**config.mk**
```make
export PLATFORM = ihp-sg13g2
export DESIGN_NAME = harmonic_weight_mixer
export DESIGN_NICKNAME = d
export VERILOG_FILES = /design/src/rtl/harmonic_weight_mixer.sv
export SDC_FILE = /design/constraint.sdc
export NUM_CORES = 1
export LEC_CHECK = 0
export BUFFER_PORTS_ARGS = -buffer_cell sg13g2_buf_4
export CORE_MARGIN = 35
export CORE_UTILIZATION = 55
export CTS_CLUSTER_DIAMETER = 200
export DETAILED_ROUTE_END_ITERATION = 10
export PLACE_DENSITY = 0.78
export SETUP_SLACK_MARGIN = 0.05
export SYNTH_ARGS = -nofsm -noshare
export SYNTH_HDL_FRONTEND = slang
export SYNTH_SLANG_ARGS = --single-unit
```
**constraint.sdc**
```tcl
create_clock -name clk -period 4.93 [get_ports clk]
set_input_delay 0.986 -clock clk [delete_from_list [all_inputs] [get_ports clk]]
set_output_delay 0.986 -clock clk [all_outputs]
set_load 0.005 [all_outputs]
```
**src/rtl/harmonic_weight_mixer.sv**
```systemverilog
// rtl/harmonic_weight_mixer.sv - weighted harmonic mixer with click-free crossfade on profile change
module harmonic_weight_mixer #(
    parameter int SW        = 16,
    parameter int XFADE_LEN = 4
) (
    input  logic          clk,
    input  logic          reset,
    input  logic [1:0]    weight,
    input  logic          sample_valid,
    input  logic [SW-1:0] f_in,
    input  logic [SW-1:0] h2_in,
    input  logic [SW-1:0] h3_in,
    output logic [SW-1:0] mix_out,
    output logic          mix_valid,
    output logic          xfading
);

    // Two guard bits keep the profile sums and the crossfade blend from wrapping.
    localparam int EW = SW + 2;
    localparam int CW = 4;
    localparam logic signed [EW-1:0] MAX_V = {3'b000, {(SW-1){1'b1}}};
    localparam logic signed [EW-1:0] MIN_V = {3'b111, {(SW-1){1'b0}}};

    logic        [1:0]    active;
    logic        [1:0]    old;
    logic        [CW-1:0] count;
    logic        [1:0]    active_nxt;
    logic        [1:0]    old_nxt;
    logic        [CW-1:0] count_nxt;
    logic        [1:0]    w_dec;

    logic signed [EW-1:0] f_ext;
    logic signed [EW-1:0] h2_ext;
    logic signed [EW-1:0] h3_ext;

    logic signed [EW-1:0] p_old;
    logic signed [EW-1:0] p_act;
    logic                 s1_xf;
    logic                 s1_valid;
    logic signed [EW-1:0] blend;
    logic        [SW-1:0] clamped;

    // Floor shifts on sign-extended operands; the reserved code falls back to the fundamental.
    function automatic logic signed [EW-1:0] profile(
        input logic [1:0]           sel,
        input logic signed [EW-1:0] f,
        input logic signed [EW-1:0] h2,
        input logic signed [EW-1:0] h3
    );
        case (sel)
            2'd1:    profile = (f >>> 1) + (h2 >>> 2) + (h3 >>> 2);
            2'd2:    profile = (f >>> 2) + (h2 >>> 1) + (h3 >>> 2);
            default: profile = f;
        endcase
    endfunction

    assign f_ext  = {{2{f_in[SW-1]}},  f_in};
    assign h2_ext = {{2{h2_in[SW-1]}}, h2_in};
    assign h3_ext = {{2{h3_in[SW-1]}}, h3_in};
    assign w_dec  = (weight == 2'd3) ? 2'd0 : weight;

    // Weight capture: a change restarts the fade from whatever profile is currently active.
    always_comb begin
        active_nxt = active;
        old_nxt    = old;
        count_nxt  = count;
        if (sample_valid) begin
            if (w_dec != active) begin
                old_nxt    = active;
                active_nxt = w_dec;
                count_nxt  = CW'(XFADE_LEN);
            end else if (count != '0) begin
                count_nxt = count - 1'b1;
            end
        end
    end

    // Profile selection state.
    always_ff @(posedge clk or negedge reset) begin
        if (!reset) begin
            active <= 2'd0;
            old    <= 2'd0;
            count  <= '0;
        end else begin
            active <= active_nxt;
            old    <= old_nxt;
            count  <= count_nxt;
        end
    end

    // Stage 1: evaluate both profiles and whether this sample is inside the fade.
    always_ff @(posedge clk or negedge reset) begin
        if (!reset) begin
            p_old    <= '0;
            p_act    <= '0;
            s1_xf    <= 1'b0;
            s1_valid <= 1'b0;
        end else begin
            s1_valid <= sample_valid;
            if (sample_valid) begin
                p_old <= profile(old_nxt, f_ext, h2_ext, h3_ext);
                p_act <= profile(active_nxt, f_ext, h2_ext, h3_ext);
                s1_xf <= (count_nxt != '0);
            end
        end
    end

    // Stage 2 combine: equal-weight blend during the fade, then saturate to the sample range.
    always_comb begin
        blend = s1_xf ? ((p_old >>> 1) + (p_act >>> 1)) : p_act;
        if (blend > MAX_V) begin
            clamped = MAX_V[SW-1:0];
        end else if (blend < MIN_V) begin
            clamped = MIN_V[SW-1:0];
        end else begin
            clamped = blend[SW-1:0];
        end
    end

    // Stage 2 register: output and its fade flag hold between strobes.
    always_ff @(posedge clk or negedge reset) begin
        if (!reset) begin
            mix_out   <= '0;
            mix_valid <= 1'b0;
            xfading   <= 1'b0;
        end else begin
            mix_valid <= s1_valid;
            if (s1_valid) begin
                mix_out <= clamped;
                xfading <= s1_xf;
            end
        end
    end

endmodule

```
Word level (Yosys, flattened, before mapping)

Index checks and enable logic that the tools add are counted.
W data, S select, Z words.

Register bits: 64
Bits of input ports: 53

$add $sub $neg: 6
Magnitude comparators: 2
Equality and inequality tests: 6
Muxes and demuxes: 13
Reduce and logical (&&, ||, !) cells: 2

Operators by type and width:

| operator               | number |
|---|---|
| $pmux W18 S2           | 2 |
| $add A16 B14 Y17       | 2 |
| $mux W16               | 2 |
| $add A17 B17 Y18       | 1 |
| $gt A18 B16 Y1 const B | 1 |
| $lt A18 B16 Y1 const B | 1 |
| $mux W18               | 1 |
| $add A14 B15 Y16       | 1 |
| $add A15 B14 Y16       | 1 |
| $mux W4                | 3 |
| $mux W2                | 5 |
| $reduce_bool A4 Y1     | 2 |
| $eq A2 B2 Y1 const B   | 3 |
| $eq A2 B1 Y1 const B   | 2 |
| $sub A4 B1 Y4 const B  | 1 |
| $ne A2 B2 Y1           | 1 |

Logic depth before layout (Yosys ltp)

Gate-level depths: netlist (run 1).

Depth after elaboration: 7
Mapped depth: 20
Mapped depth without buffers: 14

Least setup slack after synthesis (run 1)

No wires, ideal clock.

Path kind: input to register
Start: input h2_in[11]
End: register p_old[14]
Setup time: 0.119 ns
Arrival: 3.076 ns
Required time: 4.811 ns
Setup slack: 1.735 ns
Cell stages on the path: 17
Buffers on the path: 3
Cells stage by stage: buf_2 -> xnor2_1 -> xnor2_1 -> mux2_1 -> o21ai_1 -> and2_1 -> nand4_1 -> and3_1 -> buf_4 -> a221oi_1 -> and3_2 -> a21o_1 -> and4_1 -> buf_4 -> and3_1 -> o21ai_1 -> a21o_1

Cells in the longest elaborated chain, start to end: 3

RTL lines:

| element                                              | RTL line | RTL |
|---|---|---|
| from (decl)                                          | 11       | `input logic [SW-1:0] h2_in,` |
| $add A14 B15 Y16 or $add A15 B14 Y16 (tied branches) | 52, 51   |  |
| $add A16 B14 Y17 (on tied branches)                  | 52, 51   |  |
| $pmux W18 S2 (*)                                     | 50       | `case (sel)` |
| to (signal assigned)                                 | 101      | `p_old <= profile(old_nxt, f_ext, h2_ext, h3_ext);` |
| to (decl)                                            | 36       | `logic signed [EW-1:0] p_old;` |

Every way passes the cells marked *; elsewhere a longest branch is shown, timed or not.
A chain may end at the register's enable or synchronous reset.

Worst setup path in the final report (run 1)

Start: input h2_in[3]
End: register p_old[13]

The elaborated chain is that of the path after synthesis.

==> impl_metrics.tcl, run 1 <==
set metrics [dict create \
    synth_nets 1125 \
    slew_headroom_pct 80.00 \
    postCtsSetupBuffers 0 \
    synth_seq_cells 59 \
    drc 0 \
    worst_slack_ns 1.412 \
    ant_nets 0 \
    p_per_area_nw_per_um2 172.5 \
    num_antenna_cells 0 \
    nWellTaps 0 \
    io_buffers 67 \
    total_power_mw 2.478 \
    metal4_usage_pct 0 \
    grt_pass1_vias 6969 \
    fmax_mhz 284.3 \
    p_int_mw 1.733 \
    combPwrFrac_pct 36.9 \
    status "finished, violations left" \
    clockBufferDepth 2 \
    switchingPower_mw 0.7442 \
    synth_area_um2 13280 \
    setup_viol 0 \
    vias_per_cell 6.482 \
    syn_avg_cell_area_um2 12.39 \
    clk_pin_slew_ns 0.03 \
    busiest_layer "Metal2" \
    drv_fanout 1 \
    first_pass_iters 5 \
    grt_usage_pct 6.530 \
    p_leak_nw 647.6 \
    nets 1180 \
    htreeDepth 4 \
    clock-root-buffer "buf_8" \
    synthCells 1072 \
    crit_path_end_kind "register" \
    grt_first_pass_wirelength_um 41210 \
    grt_setup_unrepaired "no" \
    pwr-share-seq_pct 36.5 \
    ys_warn_count 1 \
    violations "fanout limit" \
    grt_max_degree 17 \
    worstSetupPathType "input port to register" \
    worst_hold_path_type "register to register" \
    vias 7325 \
    use_metal2_pct 15.75 \
    die_w_um 225.4 \
    fin_crit_sh_pct 71.36 \
    place_ws_ns 1.150 \
    rows 40 \
    layout-area-overhead-vs-synth_pct 8.168 \
    post_cts_resized 0 \
    fin_worst_skew_ns 0.005472 \
    peakVddDrop_v 0.007868 \
    worstPathArrival_ns 3.69 \
    overflow 0 \
    crit_fanout 8 \
    use_metal3_pct 10.84 \
    io_pins 71 \
    dp_hpwl_um 20790 \
    slew_viol_final 0 \
    clkPwrFrac_pct 26.6 \
    drv_cap 0 \
    drt_iter0_markers 408 \
    synth.distinct_cells 41 \
    fin_tns_setup_ns 0 \
    die_h_um 225.4 \
    ys_seq_area_share_pct 21.76 \
    layout-drive-gt1-share_pct 8.938 \
    numCtsBuffers 17 \
    wirelength_um 25690 \
    core_um2 23440 \
    cts_tree "built" \
    ctsHoldBuffers 0 \
    dieArea_um2 50810 \
    p_sw_share_pct 30.03 \
    wl_per_cell_um 22.74 \
    fill_cells 1308 \
    tightest_slew_ns 0.5014 \
    hold_violations 0 \
    antenna_found_initial 0 \
    cp-start-kind "input port" \
    crit_required_ns 5.10 \
    period_minus_slack_ns 3.518 \
    worstSkewPairLatency_ns 0.29 \
    cts_sinks 59 \
    initial_core_util_pct 56.66 \
    gp_congestion 0.4966 \
]
## flip-flops by register name, summed over array words and instances, names as in the netlist
signal,count
active,2
count,4
mix_out,16
mix_valid,1
old,2
p_act,16
p_old,15
s1_valid,1
s1_xf,1
xfading,1
## synth_stat cells, drive strengths merged
| library cell | n | area (um^2) |
|---|---|---|
| a21oi | 92 | 851.0 |
| a21o | 36 | 457.2 |
| and2 | 32 | 290.3 |
| nand3b | 7 | 88.91 |
| and4 | 2 | 30.84 |
| and3 | 12 | 152.4 |
| or3 | 5 | 63.50 |
| nor4 | 6 | 87.09 |
| mux2 | 18 | 326.6 |
| nand2b | 23 | 208.7 |
| inv | 50 | 274.0 |
| xnor2 | 101 | 1466 |
| a22oi | 37 | 401.4 |
| nor2b | 24 | 221.4 |
| a221oi | 33 | 479.0 |
| nand3 | 36 | 326.6 |
| nor3 | 25 | 248.6 |
| or2 | 23 | 208.7 |
| nand2 | 101 | 740.3 |
| nor2 | 90 | 664.1 |
| nand4 | 17 | 185.1 |
| or4 | 5 | 72.58 |
| o21ai | 117 | 1061 |
| xor2 | 19 | 275.8 |
| mux4 | 1 | 38.10 |
| buf | 100 | 1158 |
| dfrbpq | 59 | 2890 |
| dlygate4sd2 | 1 | 14.52 |
## layer usage
metal / vias to the layer above / wire length [um]
Metal2: 3287 / 13010
Metal4: 0 / 870
Metal3: 191 / 11820
Metal1: 3847 / -
Metal5: - / 0
## path summary, 6_finish.rpt
path | from | to | slack (ns) | depth (start not counted)
min in group asynchronous | reset | p_act[3] | 0.91 | 1
hold reg to reg | s1_valid | mix_valid | 0.29 | 0
max in group asynchronous | reset | p_act[14] | 3.39 | 4
hold / removal | s1_valid | mix_valid | 0.29 | 0
setup reg to reg | p_old[1] | mix_out[14] | 2.59 | 14
setup / recovery | h2_in[3] | p_old[13] | 1.41 | 16
## kinds of logic (layout without fill, tap and decap cells)
| logic type | count (synthesis) | after routing | synth area share [%] |
|---|---|---|---|
| AO/OA/AOI/OAI | 315 | 315 | 24.47 |
| XOR/XNOR | 120 | 120 | 13.11 |
| multiplexers | 19 | 19 | 2.746 |
| flip-flops | 59 | 59 | 21.76 |
| buffers and inverters | 151 | 209 | 10.89 |
| AND/OR/NAND/NOR | 408 | 408 | 27.02 |
## power groups by stage
stage,logic [mW],registers (mW),clock network [mW]
after floorplan,0.715,0.871,0
after global placement,0.885,0.905,0
after detailed placement,0.902,0.910,0
after CTS,0.914,0.908,0.668
after global routing,1.02,0.922,0.687
final,0.915,0.905,0.659
## worst max-delay path: stages
cell      delay [ns]
buf_4           0.07
buf_1           0.16
xnor2_1         0.13
xnor2_1         0.16
a22oi_1         0.14
a221oi_1        0.45
nor2_2          0.19
nor3_2          0.13
a21o_1          0.16
a22oi_1         0.10
or3_1           0.25
or2_1           0.15
a22oi_1         0.09
and4_2          0.23
mux2_1          0.17
a21o_1          0.11
## per-stage QoR
step	hold WS (ns)	utilization, %	instance area, um^2	std cells
floorplan	0.1911	-	13280	1072
global placement	0.2834	57.98	13590	1108
detailed placement	0.2836	57.98	13590	1108
CTS	0.2916	61.29	14370	1130
global route	0.3035	61.29	14370	1130
finish	0.2874	61.29	14370	1130
## placed cells by master (no fill, tap or decap), types with 23 or more instances in the layout
cell type	netlist	layout
o21ai_1	117	117
xnor2_1	101	101
nand2_1	99	99
a21oi_1	89	89
nor2_1	87	87
buf_1	58	70
buf_4	12	67
dfrbpq_1	59	59
inv_1	49	54
a22oi_1	37	37
a21o_1	36	36
nand3_1	36	36
a221oi_1	33	33
and2_1	32	32
nor2b_1	23	23
or2_1	23	23
nand2b_1	23	23
## final cells by class
type,count,area (um^2),area share (%)
Inverter,50,274.0,1.907
Timing Repair Buffer,137,1481,10.30
Clock buffer,17,749.3,5.215
Sequential cell,59,2890,20.12
Clock inverter,5,27.22,0.1894
Multi-Input combinational cell,862,8947,62.27
Note: power is estimated with default switching activity, not from simulation.
==> inputs of run 2 (changes only) <==
- ABC_AREA: default -> 1
- PLACE_DENSITY: 0.78 -> 0.84
- clock period: 4.93 -> 3 ns (I/O delays scaled with it)
==> impl_metrics.tcl, run 2 <==
set metrics [dict create \
    violations "fanout limit" \
    first_pass_iters 5 \
    fmax_mhz 436.2 \
    die_w_um 201.8 \
    synth.distinct_cells 29 \
    postPlaceCellArea_um2 10360 \
    fin_crit_sh_pct 76.41 \
    worst_hold_path_type "register to register" \
    worstSetupPathType "input port to register" \
    clock-root-buffer "buf_4" \
    fin_worst_skew_ns 0.004993 \
    synth_top_cell_area_share_pct 30.27 \
    grt_max_degree 17 \
    reg_top3 "mix_out x16, p_act x16, p_old x15" \
    antenna_found_initial 0 \
    fill_cells 926 \
    drv_cap 0 \
    p_leak_nw 446.2 \
    wirelength_um 19120 \
    setup_viol 0 \
    vias 5165 \
    synthTopCellsByArea "dfrbpq_1 30%, nand2_1 9.0%, xnor2_1 7.4%, xor2_1 6.7%, o21ai_1 6.6%" \
    slew_viol_final 0 \
    layout-area-overhead-vs-synth_pct 12.86 \
    layout-drive-gt1-share_pct 15.84 \
    final_cell_area_um2 10780 \
    postCtsSetupBuffers 0 \
    syn_avg_cell_area_um2 12.40 \
    crit_fanout 4 \
    crit_path_end_kind "register" \
    grt_setup_unrepaired "no" \
    r2r_start "p_act[1]" \
    nWellTaps 0 \
    worstSkewPairLatency_ns 0.33 \
    yosysTopAreaCell "dfrbpq_1" \
    layout_common_cells "118 x nand2_1, 107 x inv_1, 69 x o21ai_1" \
    peakVddDrop_v 0.005690 \
    dp_hpwl_um 16260 \
    grt_pass1_vias 5054 \
    wl_metal2_um 9343 \
    overflow 0 \
    drv_fanout 1 \
    post_cts_resized 0 \
    crit_path_start "h3_in[2]" \
    nets 915 \
    worstHoldStart "s1_valid" \
    yosysMostFrequentCell "nand2_1" \
    num_antenna_cells 0 \
    numCtsBuffers 17 \
    vias_per_cell 5.971 \
    cts_sinks 59 \
    rows 34 \
    route.metal4.wl_um 1060 \
    drt_iter0_markers 282 \
    synth_ff_type "dfrbpq_1" \
    final_cells 865 \
    io_buffers 67 \
    core_um2 16900 \
    die_h_um 201.8 \
    cts_tree "built" \
    final_common_cell "nand2_1" \
    ant_nets 0 \
    io_pins 71 \
    gp_congestion 0.5090 \
    ys_warn_count 1 \
    slew_headroom_pct 85.90 \
    synth_nets 823 \
    synth_area_um2 9549 \
    worstPathArrival_ns 2.51 \
    htreeDepth 4 \
    clockBufferDepth 2 \
    wl_per_cell_um 22.11 \
    crit_required_ns 3.21 \
    grt_first_pass_wirelength_um 30470 \
    ys_seq_area_share_pct 30.27 \
    period_minus_slack_ns 2.292 \
    hold_violations 0 \
    grt_usage_pct 6.175 \
    tightest_slew_ns 0.3536 \
    cp-start-kind "input port" \
    drc 0 \
    wl_metal3_um 8718 \
    status "finished, violations left" \
    initial_core_util_pct 56.49 \
    clk_pin_slew_ns 0.03 \
    ctsHoldBuffers 0 \
    fin_tns_setup_ns 0 \
    synthTopCellsByCount "118 x nand2_1, 102 x inv_1, 69 x o21ai_1" \
    synthCells 770 \
    p_per_area_nw_per_um2 303.2 \
    place_inst 843 \
    synth_seq_cells 59 \
    utilization_pct 63.76 \
    dieArea_um2 40710 \
]
==> run 2: cell count changes after synthesis, sizes merged, moves of 27 or more <==
cell   previous run  this run
buf             100        24
inv              50       108
nand2           101       154
xnor2           101        49
a21oi            92        43
o21ai           117        69
a21o             36         6
and2             32         5
==> run 2: cell type report <==
cell class | instances | area [um^2] | area share, %
Clock buffer | 17 | 391.9 | 3.636
Multi-Input combinational cell | 579 | 5679 | 52.69
Inverter | 108 | 598.8 | 5.556
Clock inverter | 5 | 27.22 | 0.2525
Timing Repair Buffer | 97 | 1190 | 11.04
Sequential cell | 59 | 2890 | 26.82
==> run 2: routing by layer <==
metal / vias up / global-route usage (%) / share of wire (%)
Metal5: - / 0 / 0
Metal4: 0 / 0.2098 / 5.5
Metal3: 174 / 10.16 / 46
Metal2: 2280 / 14.82 / 49
Metal1: 2711 / - / -
==> run 2: cell families (layout without fill, tap and decap cells) <==
| group | after synthesis | count (layout) | share of synthesized area (%) |
|---|---|---|---|
| flip-flops | 59 | 59 | 30.27 |
| buffers and inverters | 132 | 227 | 10.26 |
| XOR/XNOR | 93 | 93 | 14.14 |
| AO/OA/AOI/OAI | 170 | 170 | 17.96 |
| AND/OR/NAND/NOR | 316 | 316 | 27.37 |
==> run 2: where the power goes <==
| part | switching, mW | total (mW) | internal, mW |
|---|---|---|---|
| registers | 0.106 | 1.47 | 1.36 |
| clock network | 0.219 | 0.625 | 0.406 |
| logic | 0.652 | 1.17 | 0.521 |
==> run 2: worst max-delay path: stages <==
cell,delay [ns]
buf_4,0.07
inv_2,0.04
o21ai_1,0.12
nand3_1,0.17
o21ai_1,0.20
nand2_2,0.07
nand2_2,0.05
nand2_2,0.05
nand2_2,0.05
nand2_2,0.05
nand3_1,0.07
nand3_1,0.09
nand2_2,0.08
nand2_2,0.05
nand2_2,0.04
nand2_2,0.05
nand2_2,0.04
nand2_2,0.06
nand2_2,0.05
nand3_1,0.14
nand2_2,0.06
nand2_2,0.07
nand3_1,0.07
nand2_2,0.06
nor2_2,0.06
nor2_2,0.03
==> run 2: worst paths after layout <==
kind	end	slack (ns)	depth (start not counted)
min in group asynchronous	mix_out[0]	0.48	1
min	mix_valid	0.27	0
max	p_old[14]	0.71	26
max in group asynchronous	p_old[12]	1.86	4
max reg2reg	mix_out[14]	0.87	20
min reg2reg	mix_valid	0.27	0
==> run 2: per-stage QoR <==
stage | hold WS [ns] | setup slack (ns) | power [mW]
after global placement | 0.2642 | 0.4902 | 2.594
final | 0.2664 | 0.7076 | 3.268
after floorplan | 0.2219 | 0.6866 | 2.275
after CTS | 0.2734 | 0.7297 | 3.282
after global routing | 0.2933 | 0.4717 | 3.469
after detailed placement | 0.2650 | 0.3873 | 2.649
==> inputs of run 3 (changes only) <==
- clock period: 3 -> 2 ns (I/O delays scaled with it)
==> impl_metrics.tcl, run 3 (synthesized netlist as in run 2, its figures left out) <==
set metrics [dict create \
    fill_cells 817 \
    drv_fanout 1 \
    combPwrFrac_pct 42.1 \
    cts_tree "built" \
    fin_crit_sh_pct 105.9 \
    slew_viol_final 0 \
    clock-root-buffer "buf_4" \
    nWellTaps 0 \
    first_pass_iters 5 \
    layout-area-overhead-vs-synth_pct 26.60 \
    hold_violations 0 \
    crit_required_ns 2.21 \
    vias_per_cell 6.017 \
    p_leak_nw 388.5 \
    slew_headroom_pct 89.24 \
    cts_sinks 59 \
    nets 1062 \
    crit_path_end_kind "register" \
    layout-drive-gt1-share_pct 17.29 \
    place_ws_ns -0.2591 \
    period_minus_slack_ns 2.117 \
    io_buffers 67 \
    grt_pass1_vias 5888 \
    cp-start-kind "register" \
    place_inst 922 \
    peakVddDrop_v 0.01184 \
    dieArea_um2 40710 \
    worstSetupPathType "register to register" \
    drt_iter0_markers 399 \
    final_cells 1012 \
    status "finished, violations left" \
    final_common_cell "buf_1" \
    rows 34 \
    utilization_pct 71.52 \
    tightest_slew_ns 0.2698 \
    gp_congestion 0.5115 \
    wl_per_cell_um 22.65 \
    numCtsBuffers 17 \
    fin_tns_setup_ns -0.2600 \
    grt_setup_unrepaired "yes" \
    violations "fanout limit, setup timing" \
    ant_nets 0 \
    overflow 0 \
    dp_hpwl_um 17420 \
    regArea_um2 2894 \
    io_pins 71 \
    clockBufferDepth 2 \
    reg_top3 "mix_out x16, p_act x16, p_old x15" \
    grt_max_degree 17 \
    antenna_found_initial 0 \
    initial_core_util_pct 56.49 \
    multiInputGateArea_um2 5786 \
    grt_usage_pct 7.413 \
    fin_worst_skew_ns 0.004231 \
    drc 0 \
    setup_viol 5 \
    worst_slack_ns -0.1170 \
    die_w_um 201.8 \
    ctsHoldBuffers 0 \
    worstPathArrival_ns 2.33 \
    hold_slack_ns 0.2683 \
    crit_fanout 2 \
    wirelength_um 22920 \
    grt_first_pass_wirelength_um 36700 \
    pwr-share-seq_pct 40.6 \
    p_per_area_nw_per_um2 450.5 \
    fmax_mhz 472.4 \
    drv_cap 0 \
    p_sw_share_pct 31.67 \
    vias 6089 \
    clk_pin_slew_ns 0.03 \
    clkPwrFrac_pct 17.3 \
    num_antenna_cells 0 \
    worst_hold_path_type "register to register" \
    p_int_mw 3.721 \
    core_um2 16900 \
    switchingPower_mw 1.725 \
    htreeDepth 4 \
    worstSkewPairLatency_ns 0.33 \
    die_h_um 201.8 \
    layout_common_cells "168 x buf_1, 106 x inv_1, 106 x nand2_1" \
]
## run 3: changes by cell type in the layout (fill, tap and decap cells not counted), sizes merged
cell and delta:
buf +147
## run 3: power groups by stage
stage	Sequential, mW	Combinational, mW	Clock (mW)
global placement	2.20	1.79	0
finish	2.21	2.29	0.944
floorplan	2.17	1.25	0
global route	2.24	2.53	0.997
CTS	2.21	2.16	0.949
detailed placement	2.22	1.87	0
## run 3: path summary, 6_finish.rpt
check / startpoint / end / slack [ns] / cells after the start
worst max register to register: p_act[2] / mix_out[14] / -0.12 / 21
min in group asynchronous: reset / xfading / 0.44 / 2
max in group asynchronous: reset / p_act[2] / 1.22 / 3
worst min-delay path: s1_valid / mix_valid / 0.27 / 0
worst max-delay path: p_act[2] / mix_out[14] / -0.12 / 21
worst min register to register: s1_valid / mix_valid / 0.27 / 0
## run 3: worst max-delay path, stage by stage (launching register included)
cell and delay, ns:
dfrbpq_2 0.19, xor2_1 0.14, nand2b_1 0.10, o21ai_1 0.07, nand2_1 0.09, o21ai_1 0.06
buf_1 0.11, nand2_2 0.06, and2_2 0.11, a21oi_2 0.07, nand2_2 0.06, nand3_1 0.06
nand4_1 0.11, nand3_1 0.09, nand2_2 0.07, nor2_2 0.06, o21ai_1 0.08, o21ai_1 0.13
nand3_1 0.12, nand2b_1 0.08, nor2b_2 0.11, nor2_1 0.03
## run 3: stage by stage
step           power, mW  cell area, um^2
2_1_floorplan      3.415             9556
3_3_place_gp       3.991            10960
3_5_place_dp       4.087            10960
4_1_cts            5.315            11940
5_1_grt            5.764            12090
6_report           5.446            12090
## run 3: layer usage
layer   vias to the layer above  wire, um  part of all wire [%]  GRT usage [%]
Metal4                        2      1822                   7.9         0.8915
Metal3                      315      9797                    43          11.28
Metal5                        -        15                 0.065              0
Metal1                     3010         -                     -              -
Metal2                     2762     11290                    49          18.31
## run 3: cell type report
type / instances / share of cell area, %
multi-input combinational: 579 / 47.86
sequential: 59 / 23.94
timing repair buffer: 244 / 19.74
inverter: 108 / 4.998
clock buffer: 17 / 3.242
clock inverter: 5 / 0.2251
## run 3: what timing repair did
| action | in CTS | in global routing |
|---|---|---|
| gates resized for setup | 3 | 39 |
| setup buffers | 76 | 19 |
| pin swaps | 8 | 40 |
| setup endpoints to repair | 3 | 20 |
